<file path="src/rtl/serial_add_scheduler_pkg.sv">
// Shared types and constants for the bit-serial add scheduler.
package serial_add_scheduler_pkg;

  localparam int DEFAULT_WIDTH = 8;

  // Encoding 2'd3 is unused and recovers to ST_IDLE.
  typedef enum logic [1:0] {
    ST_IDLE  = 2'd0,
    ST_SHIFT = 2'd1,
    ST_DONE  = 2'd2
  } state_e;

  typedef logic req_id_t;

endpackage

</file>
<file path="src/rtl/serial_add_scheduler_fa_step.sv">
// One-bit combinational full adder; the scheduler owns the carry flop.
module serial_fa_step (
  input  logic a,
  input  logic b,
  input  logic cin,
  output logic s,
  output logic cout
);

  assign s    = a ^ b ^ cin;
  assign cout = (a & b) | (a & cin) | (b & cin);

endmodule

</file>
<file path="src/rtl/serial_add_scheduler.sv">
// Round-robin arbiter in front of a single bit-serial adder, with a
// valid/ready result channel that holds its outputs until consumed.
module serial_add_scheduler
  import serial_add_scheduler_pkg::*;
#(
  parameter int WIDTH = DEFAULT_WIDTH,
  parameter int CW    = 4
) (
  input  logic             clk,
  input  logic             rst,
  input  logic             req0_valid,
  output logic             req0_ready,
  input  logic [WIDTH-1:0] req0_a,
  input  logic [WIDTH-1:0] req0_b,
  input  logic             req0_cin,
  input  logic             req1_valid,
  output logic             req1_ready,
  input  logic [WIDTH-1:0] req1_a,
  input  logic [WIDTH-1:0] req1_b,
  input  logic             req1_cin,
  output logic             rsp_valid,
  input  logic             rsp_ready,
  output logic [WIDTH-1:0] rsp_sum,
  output logic             rsp_cout,
  output logic             rsp_id,
  output logic             busy
);

  state_e           state_q, state_d;
  logic [CW-1:0]    count_q, count_d;
  logic [WIDTH-1:0] aSh_q, aSh_d;
  logic [WIDTH-1:0] bSh_q, bSh_d;
  logic [WIDTH-1:0] sumSh_q, sumSh_d;
  logic             carry_q, carry_d;
  req_id_t          rspId_q, rspId_d;
  req_id_t          lastGrant_q, lastGrant_d;

  req_id_t grant;
  logic    accept;
  logic    lastStep;
  logic    stepSum;
  logic    stepCarry;

  serial_fa_step uFaStep (
    .a    (aSh_q[0]),
    .b    (bSh_q[0]),
    .cin  (carry_q),
    .s    (stepSum),
    .cout (stepCarry)
  );

  // Contention alternates against the last accepted requester.
  always_comb begin
    if (req0_valid && req1_valid) begin
      grant = ~lastGrant_q;
    end else begin
      grant = req1_valid;
    end
  end

  assign accept   = (state_q == ST_IDLE) && (req0_valid || req1_valid);
  assign lastStep = (count_q == CW'(WIDTH - 1));

  always_ff @(posedge clk) begin
    if (rst) begin
      state_q <= ST_IDLE;
    end else begin
      state_q <= state_d;
    end
  end

  always_comb begin
    state_d = state_q;
    case (state_q)
      ST_IDLE:  if (accept) state_d = ST_SHIFT;
      ST_SHIFT: if (lastStep) state_d = ST_DONE;
      ST_DONE:  if (rsp_ready) state_d = ST_IDLE;
      default:  state_d = ST_IDLE;
    endcase
  end

  // Readies are withheld while rst is high so no handshake is reported.
  always_comb begin
    req0_ready = (state_q == ST_IDLE) && !rst && req0_valid && (grant == 1'b0);
    req1_ready = (state_q == ST_IDLE) && !rst && req1_valid && (grant == 1'b1);
    rsp_valid  = (state_q == ST_DONE);
    busy       = (state_q != ST_IDLE);
  end

  assign rsp_sum  = sumSh_q;
  assign rsp_cout = carry_q;
  assign rsp_id   = rspId_q;

  always_comb begin
    aSh_d       = aSh_q;
    bSh_d       = bSh_q;
    sumSh_d     = sumSh_q;
    carry_d     = carry_q;
    count_d     = count_q;
    rspId_d     = rspId_q;
    lastGrant_d = lastGrant_q;
    case (state_q)
      ST_IDLE: begin
        if (accept) begin
          aSh_d       = grant ? req1_a : req0_a;
          bSh_d       = grant ? req1_b : req0_b;
          carry_d     = grant ? req1_cin : req0_cin;
          rspId_d     = grant;
          lastGrant_d = grant;
          count_d     = '0;
          sumSh_d     = '0;
        end
      end
      ST_SHIFT: begin
        carry_d = stepCarry;
        aSh_d   = aSh_q >> 1;
        bSh_d   = bSh_q >> 1;
        sumSh_d = {stepSum, sumSh_q[WIDTH-1:1]};
        count_d = count_q + CW'(1);
      end
      default: ;
    endcase
  end

  always_ff @(posedge clk) begin
    if (rst) begin
      aSh_q       <= '0;
      bSh_q       <= '0;
      sumSh_q     <= '0;
      carry_q     <= 1'b0;
      count_q     <= '0;
      rspId_q     <= 1'b0;
      lastGrant_q <= 1'b1;
    end else begin
      aSh_q       <= aSh_d;
      bSh_q       <= bSh_d;
      sumSh_q     <= sumSh_d;
      carry_q     <= carry_d;
      count_q     <= count_d;
      rspId_q     <= rspId_d;
      lastGrant_q <= lastGrant_d;
    end
  end

endmodule

</file>
<file path="config.mk">
export PLATFORM = ihp-sg13g2
export DESIGN_NAME = serial_add_scheduler
export DESIGN_NICKNAME = d
export VERILOG_FILES = /design/src/rtl/serial_add_scheduler_pkg.sv /design/src/rtl/serial_add_scheduler_fa_step.sv /design/src/rtl/serial_add_scheduler.sv
export SDC_FILE = /design/constraint.sdc
export NUM_CORES = 1
export LEC_CHECK = 0
export BUFFER_PORTS_ARGS = -buffer_cell sg13g2_buf_2
export CORE_ASPECT_RATIO = 0.5
export CORE_MARGIN = 18
export CORE_UTILIZATION = 25
export DETAILED_ROUTE_END_ITERATION = 8
export GPL_TIMING_DRIVEN = 1
export HOLD_SLACK_MARGIN = 0.12
export PLACE_DENSITY_LB_ADDON = 0.25
export SLEW_MARGIN = 20
export SYNTH_ARGS = -nofsm -noshare
export SYNTH_HDL_FRONTEND = slang
export SYNTH_HIERARCHICAL = 1
export SYNTH_SLANG_ARGS = --single-unit
export TNS_END_PERCENT = 10
</file>
<file path="constraint.sdc">
create_clock -name clk -period 1.39 [get_ports clk]
set_input_delay 0.2085 -clock clk [delete_from_list [all_inputs] [get_ports clk]]
set_output_delay 0.2085 -clock clk [all_outputs]
set_load 0.02 [all_outputs]
</file>
==> results of run 1 <==
## power groups by stage
| stage | Clock [W] | Combinational, W | Sequential, W |
|---|---|---|---|
| after detailed placement | 0 | 0.000210 | 0.00137 |
| final | 0.000777 | 0.000209 | 0.00136 |
| after global routing | 0.000842 | 0.000231 | 0.00137 |
| after CTS | 0.000799 | 0.000211 | 0.00136 |
| after floorplan | 0 | 0.000138 | 0.00137 |
| after global placement | 0 | 0.000206 | 0.00137 |
## path summary, 6_finish.rpt
path	slack (ps)	end	startpoint	cells after the start
worst max-delay path	260	rsp_sum[1]	state_q[0]	5
worst min-delay path	280	state_q[1]	rsp_ready	4
worst max register to register	260	rsp_sum[1]	state_q[0]	5
worst min register to register	310	rsp_sum[3]	rsp_sum[3]	2
## layout make-up
class	instances	area, um2
fillers	892	8640
flip-flops and latches	33	1620
multi-input cells	141	1510
repair buffers	71	637
tie cells	33	240
clock buffers	9	212
clock inverters	7	38.1
inverters	5	27.2
## sequential cells by signal, indices dropped and copies added (netlist names)
| register | flops |
|---|---|
| aSh_q | 8 |
| bSh_q | 8 |
| count_q | 4 |
| lastGrant_q | 1 |
| rsp_cout | 1 |
| rsp_id | 1 |
| rsp_sum | 8 |
| state_q | 2 |
## logic make-up (layout without fill, tap and decap cells)
logic type                count (synthesis)  after routing  synth area share [%]
muxes                                    18             18                  9.79
DFF                                      33             33                  48.5
xor gates and xnor gates                  2              2                 0.870
and+or+nand+nor                          56             56                  14.2
buffers and inverters                    20             92                  6.15
other                                     1             33                 0.218
AOI/OAI and AO/OA                        65             65                  20.3
## layer usage
layer / up-vias / track usage, % / part of all wire, %
Metal1: 884 / - / -
Metal3: 16 / 6.13 / 40
Metal5: - / 0 / 0
Metal2: 675 / 9.94 / 58
Metal4: 0 / 0 / 1.3
## through the flow
step,instance area [um2],util [%],cells,hold WS (ps)
finish,4280,33.1,299,278
global route,4280,33.1,299,280
CTS,4280,33.1,299,277
detailed placement,4030,31.2,283,313
global placement,4030,31.2,283,299
floorplan,3570,-,227,296
## worst max-delay path, stage by stage (launching register included)
cell      delay (ps)
dfrbpq_1         250
nor3_2           170
or2_1            210
buf_1            210
a22oi_1          100
nor2_1            70
## cells in the final DEF (no fill, tap or decap), drive strengths merged, types with 5 or more instances in the layout
cell type / count
inv: 12
a21oi: 19
nor2b: 5
dfrbpq: 33
tiehi: 33
a22oi: 11
nand2: 18
a21o: 17
nor2: 19
buf: 80
mux2: 18
o21ai: 17
==> results.cfg, run 1 <==
[logic_synthesis]
synthTopCellsByArea = dfrbpq_1, mux2_1, a21o_1, a21oi_1, o21ai_1
synth-seq-cells = 33
syn_avg_cell_area_um2 = 17.1
syn_area_um2 = 3340
synth.largest_area_cell = dfrbpq_1
yosys.cell_types.count = 26
netlist_instances = 195
synth_top_area_share_pct = 48.5
yosysMostFrequentCell = dfrbpq_1
yosys_warnings = 4
seq_area_frac_synth_pct = 48.5
synth-main-ff-cell = dfrbpq_1
synth_common_cells = dfrbpq_1, a21oi_1, nor2_1

[power_and_ir_drop]
p_clk_share_pct = 33.1
internal-power_w = 0.00194
swShare_pct = 17.4
static-leakage-power_nw = 551
seqPwrFrac_pct = 58.0
p_total_w = 0.00235
pwr-share-comb_pct = 8.9
power.density_nw_per_um2 = 549
p_sw_w = 0.000410
ir_drop_mv = 6.04

[routing]
route.metal4.wl_um = 87
wl_um = 6640
drt_iter0_markers = 66
wire_per_inst_um = 22.2
dr_wl_metal3_um = 2680
vias = 1575
metal2_length_um = 3870
avgViaCountPerCell = 5.27
drc_errors = 0
drt_first_pass_iters = 4
antenna_left = 0

[timing]
layout_min_cycle_time_ps = 1130
worst_pin_slew_ps = 258
fanout_violations = 0
setup_tns_ps = 0
maxSlewViolCount = 0
finalSetupViolCount = 0
fin_skew_ps = 3.19
hold_viol = 0
worst_slack_ps = 261
slew_headroom_pct = 89.7
rsz0062_at_grt = no
finalCritPeriodShare_pct = 81.2
fmax_ghz = 0.886

[place]
gp_congestion = 0.472
hpwl_um = 5330
portBuffers = 52
place_ws_ps = 153

[global_routing]
grt_usage_pct = 3.91
antenna_found_initial = 0
overflow = 0
grt_first_pass_wirelength_um = 10500
grt_max_degree = 9
grt_pass1_vias = 1721

[finish]
layout-drive-gt1-share_pct = 22.7
syn2layout_area_growth_pct = 28.2
layout.nets = 333
diodes = 0

[floorplan]
num_rows = 21
num_tap_cells = 0
core-area_um2 = 12900
ioPinCount = 53
fp.dieH_um = 118
fp.dieArea_um2 = 23500
start_util_pct = 25.8
fp.dieW_um = 199

[critical_path]
crit_type = flip-flop to flip-flop
endpoint_kind = flip-flop
startpoint_type = flip-flop
cp_max_fo = 8
cp_data_arrival_time_ps = 1170
worst_ep_required_time_ps = 1440

[clock_network]
clockBufferDepth = 2
insertion_delay_ps = 170
cts_resized = 0
cts_hold_buf = 0
clockRootBuffer = buf_8
cts.sinks = 33
clk_pin_slew_worst_paths_ps = 30
post-cts-setup-buffer-count = 0
cts_tree = done
cts_made_buffers = 9
htree_levels = 3

[run]
drv_cap = 0

[run_status]
status = complete, no violations

[min_path]
min_path_type = primary input to flip-flop
No activity file was read; power rests on OpenSTA's default activity.
==> run 2: changes to the inputs <==
==> constraint.sdc (replaced) <==
create_clock -name clk -period 0.9 [get_ports clk]
set_input_delay 0.135 -clock clk [delete_from_list [all_inputs] [get_ports clk]]
set_output_delay 0.135 -clock clk [all_outputs]
set_load 0.02 [all_outputs]
==> run 2 against run 1 <==
Net effect: the flow now finishes with violations (setup timing); wire length rose by 4.0%; clock power is 56% higher; power rose by 57%; worst setup slack worse by 340 ps; final cell count increased by 6.0%; utilization is 2.3 points higher; via count up 0.38%; critical path type is now flip-flop to output port; largest power group unchanged.
==> results.cfg, run 2 (synthesis gave the netlist of run 1 again) <==
[routing]
antenna_left = 0
metal2_length_um = 4180
drt_first_pass_iters = 4
drc_errors = 0
route.metal4.wl_um = 10
dr_wl_metal3_um = 2710
drt_iter0_markers = 65
top_layer = Metal4
vias = 1581
wire_per_inst_um = 21.8
avgViaCountPerCell = 4.99
wl_um = 6900

[power_and_ir_drop]
static-leakage-power_nw = 539
power.density_nw_per_um2 = 807
ir_drop_mv = 4.22

[finish]
syn2layout_area_growth_pct = 37.1
layout.nets = 351
stdcell_count = 317
layout-drive-gt1-share_pct = 27.8
fin_util_pct = 35.4
diodes = 0
mostFrequentLayoutCell = buf_2
most-common-layout-cells = buf_2, tiehi, dfrbpq_1

[timing]
fin_skew_ps = 2.63
worst_pin_slew_ps = 151
setup_tns_ps = -160
fanout_violations = 0
fmax_ghz = 1.03
finalSetupViolCount = 3
fin_hold_ws_ps = 194
maxSlewViolCount = 0
layout_min_cycle_time_ps = 975
worst_slack_ps = -74.9
slew_headroom_pct = 94.0
finalCritPeriodShare_pct = 108
rsz0062_at_grt = yes
hold_viol = 0

[critical_path]
endpoint_kind = output port
worst_ep_required_time_ps = 760
cp_num_buf_inv = 3
critPathSlowestCell = dfrbpq_2
worstPathCellList = buf_2 -> nor3_2 -> buf_1 -> and3_1 -> buf_8
cp_data_arrival_time_ps = 840
crit_family = buffers and inverters
cp_slowest_stage_delay_ps = 200
cp_max_fo = 4
crit_type = flip-flop to output port
startpoint_type = flip-flop

[place]
hpwl_um = 5390
gp_congestion = 0.473
place_ws_ps = -73.7
dp_cells = 300
portBuffers = 52

[global_routing]
grt_usage_pct = 4.01
grt_pass1_vias = 1644
grt_max_degree = 9
grt_first_pass_wirelength_um = 10500
antenna_found_initial = 0
overflow = 0

[run_status]
violations = setup timing
status = complete, but fails checks

[clock_network]
cts_hold_buf = 0
cts.sinks = 33
htree_levels = 3
clk_pin_slew_worst_paths_ps = 30
clockRootBuffer = buf_8
cts_tree = done
clockBufferDepth = 2
cts_made_buffers = 9
insertion_delay_ps = 170

[floorplan]
ioPinCount = 53
num_rows = 21
fp.dieArea_um2 = 23500
start_util_pct = 25.8
fp.dieH_um = 118
num_tap_cells = 0
core-area_um2 = 12900
fp.dieW_um = 199

[min_path]
min_path_type = primary input to flip-flop

[run]
drv_cap = 0
run 2: stage by stage:
stage | total power (W) | cell area, um2
finish | 0.00369 | 4570
detailed placement | 0.00249 | 4230
global placement | 0.00248 | 4230
floorplan | 0.00233 | 3580
CTS | 0.00373 | 4540
global route | 0.00383 | 4570
run 2: worst paths after layout:
check,startpoint,endpoint,slack [ps],cells after the start
worst max register to register,state_q[0],bSh_q[4],0,6
worst min register to register,rsp_sum[0],rsp_sum[0],310,2
worst max-delay path,state_q[0],req0_ready,-70,5
worst min-delay path,rsp_ready,state_q[1],190,4
run 2: area by class of cell:
type	count	area, um2
Clock inverter	7	38.1
Inverter	5	27.2
Tie cell	33	240
Sequential cell	33	1620
Fill cell	874	8340
Multi-Input combinational cell	141	1520
Clock buffer	9	212
Timing Repair Buffer	89	916
run 2: worst reg2reg max path: stages, from the launching register on:
cell and delay, ps:
dfrbpq_2 200, nor2b_1 120, buf_2 130, buf_1 90, nand2_1 70, a21oi_1 90
a21o_1 90
run 2: timing repair:
| action | 4_1_cts | 5_1_grt |
|---|---|---|
| pin swaps | 2 | 0 |
| setup buffers | 1 | 0 |
| resized for setup | 11 | 6 |
| endpoints found under the hold margin | 0 | 0 |
| setup endpoints to repair | 29 | 30 |
run 2: layer usage:
metal	GRT usage, %	vias to the layer above
Metal5	0	-
Metal4	0	0
Metal3	6.13	8
Metal2	10.4	655
Metal1	-	918
run 2: report_power, final:
part / total (W) / switching [W] / internal (W)
combinational: 0.000381 / 0.000169 / 0.000212
clock: 0.00121 / 0.000449 / 0.000756
sequential: 0.00211 / 0.0000318 / 0.00207
total: 0.00369 / 0.000650 / 0.00304
==> run 3: changes to the inputs <==
--- a/config.mk
+++ b/config.mk
@@ -5,7 +5,7 @@
 export SDC_FILE = /design/constraint.sdc
 export NUM_CORES = 1
 export LEC_CHECK = 0
-export BUFFER_PORTS_ARGS = -buffer_cell sg13g2_buf_2
+export BUFFER_PORTS_ARGS = -buffer_cell sg13g2_buf_4
 export CORE_ASPECT_RATIO = 0.5
 export CORE_MARGIN = 18
 export CORE_UTILIZATION = 25
==> run 3 against run 2 <==
Net effect: the flow still finishes with violations (setup timing); first-iteration DRC count fell by 38%; register-to-register slack is essentially flat; combinational power is 13% higher; sequential share of layout area is 2.4 points lower; wire length down 1.2%; non-clock buffer count stayed put; die area unchanged; clock-buffer cell count unchanged; highest routed layer unchanged.
==> results.cfg, run 3 (synthesis gave the netlist of run 1 again) <==
[timing]
fin_skew_ps = 2.00
fin_hold_ws_ps = 140
finalSetupViolCount = 3
worst_slack_ps = -31.9
layout_min_cycle_time_ps = 932
setup_tns_ps = -55.5
hold_viol = 0
fanout_violations = 0
finalCritPeriodShare_pct = 104
slew_headroom_pct = 94.6
maxSlewViolCount = 0
rsz0062_at_grt = yes
worst_pin_slew_ps = 136
fmax_ghz = 1.07

[floorplan]
fp.dieH_um = 118
num_rows = 21
fp.dieW_um = 199
start_util_pct = 25.8
ioPinCount = 53
fp.dieArea_um2 = 23500
num_tap_cells = 0
core-area_um2 = 12900

[finish]
fillers = 842
layout.nets = 351
layout-drive-gt1-share_pct = 29.3
mostFrequentLayoutCell = buf_4
syn2layout_area_growth_pct = 47.1
stdcell_count = 317
diodes = 0
most-common-layout-cells = buf_4, tiehi, dfrbpq_1

[critical_path]
crit_type = flip-flop to output port
cp_data_arrival_time_ps = 800
worst_ep_required_time_ps = 760
cp_max_fo = 4
startpoint_type = flip-flop
endpoint_kind = output port

[place]
portBuffers = 52
place_ws_ps = -40.6
gp_congestion = 0.474
dp_cells = 297
hpwl_um = 5460

[global_routing]
grt_usage_pct = 4.09
grt_first_pass_wirelength_um = 10700
antenna_found_initial = 0
grt_pass1_vias = 1713
grt_max_degree = 9
overflow = 0

[routing]
avgViaCountPerCell = 4.98
dr_wl_metal3_um = 2820
route.metal4.wl_um = 45
antenna_left = 0
metal2_length_um = 3950
drt_first_pass_iters = 4
wl_um = 6820
wire_per_inst_um = 21.5
vias = 1580
drc_errors = 0
drt_iter0_markers = 40

[clock_network]
cts.sinks = 33
cts_tree = done
insertion_delay_ps = 170
clockRootBuffer = buf_8
clockBufferDepth = 2
cts_hold_buf = 0
cts_made_buffers = 9
htree_levels = 3
clk_pin_slew_worst_paths_ps = 30

[min_path]
min_path_type = primary input to flip-flop

[power_and_ir_drop]
power.density_nw_per_um2 = 762
ir_drop_mv = 11.9
static-leakage-power_nw = 530

[run_status]
status = complete, but fails checks
violations = setup timing

[run]
drv_cap = 0
## run 3: stage by stage
stage,area [um2],util [%],power [W]
5_1_grt,4910,38.0,0.00390
3_3_place_gp,4560,35.3,0.00253
6_report,4910,38.0,0.00374
3_5_place_dp,4560,35.3,0.00254
4_1_cts,4860,37.6,0.00379
2_1_floorplan,3580,-,0.00233
## run 3: cell type report
class,count,area [um2],share of cell area [%]
Tie cell,33,240,4.88
Timing Repair Buffer,89,1240,25.4
Inverter,5,27.2,0.555
Sequential cell,33,1620,33.0
Clock buffer,9,212,4.33
Clock inverter,7,38.1,0.776
Multi-Input combinational cell,141,1520,31.1
## run 3: worst paths after layout
check        slack, ps  cells after the start        from          to
max                -30                      4  state_q[1]  req0_ready
min reg2reg        320                      2  rsp_sum[0]  rsp_sum[0]
min                140                      2         rst      rsp_id
max reg2reg         10                      6  state_q[1]  count_q[2]
## run 3: repair_timing
action,in CTS,in global routing
endpoints found under the setup margin,27,30
resized for setup,11,5
setup buffers,0,4
pin swaps,2,3
endpoints found under the hold margin,0,0
## run 3: critical path, stage by stage (launching register included)
cell and delay (ps):
dfrbpq_2 200, nor3_2 120, buf_2 100, and3_1 120
buf_8 80
## run 3: metal layers
metal	vias to the layer above	share of wire [%]	global-route usage, %
Metal5	-	0	0
Metal4	0	0.66	0
Metal3	11	41	6.59
Metal2	652	58	10.2
Metal1	917	-	-
## run 3: power by group
part	switching, W	internal, W	total [W]
clock network	0.000446	0.000756	0.00120
logic	0.000170	0.000262	0.000432
registers	0.0000302	0.00207	0.00210
total	0.000646	0.00309	0.00374
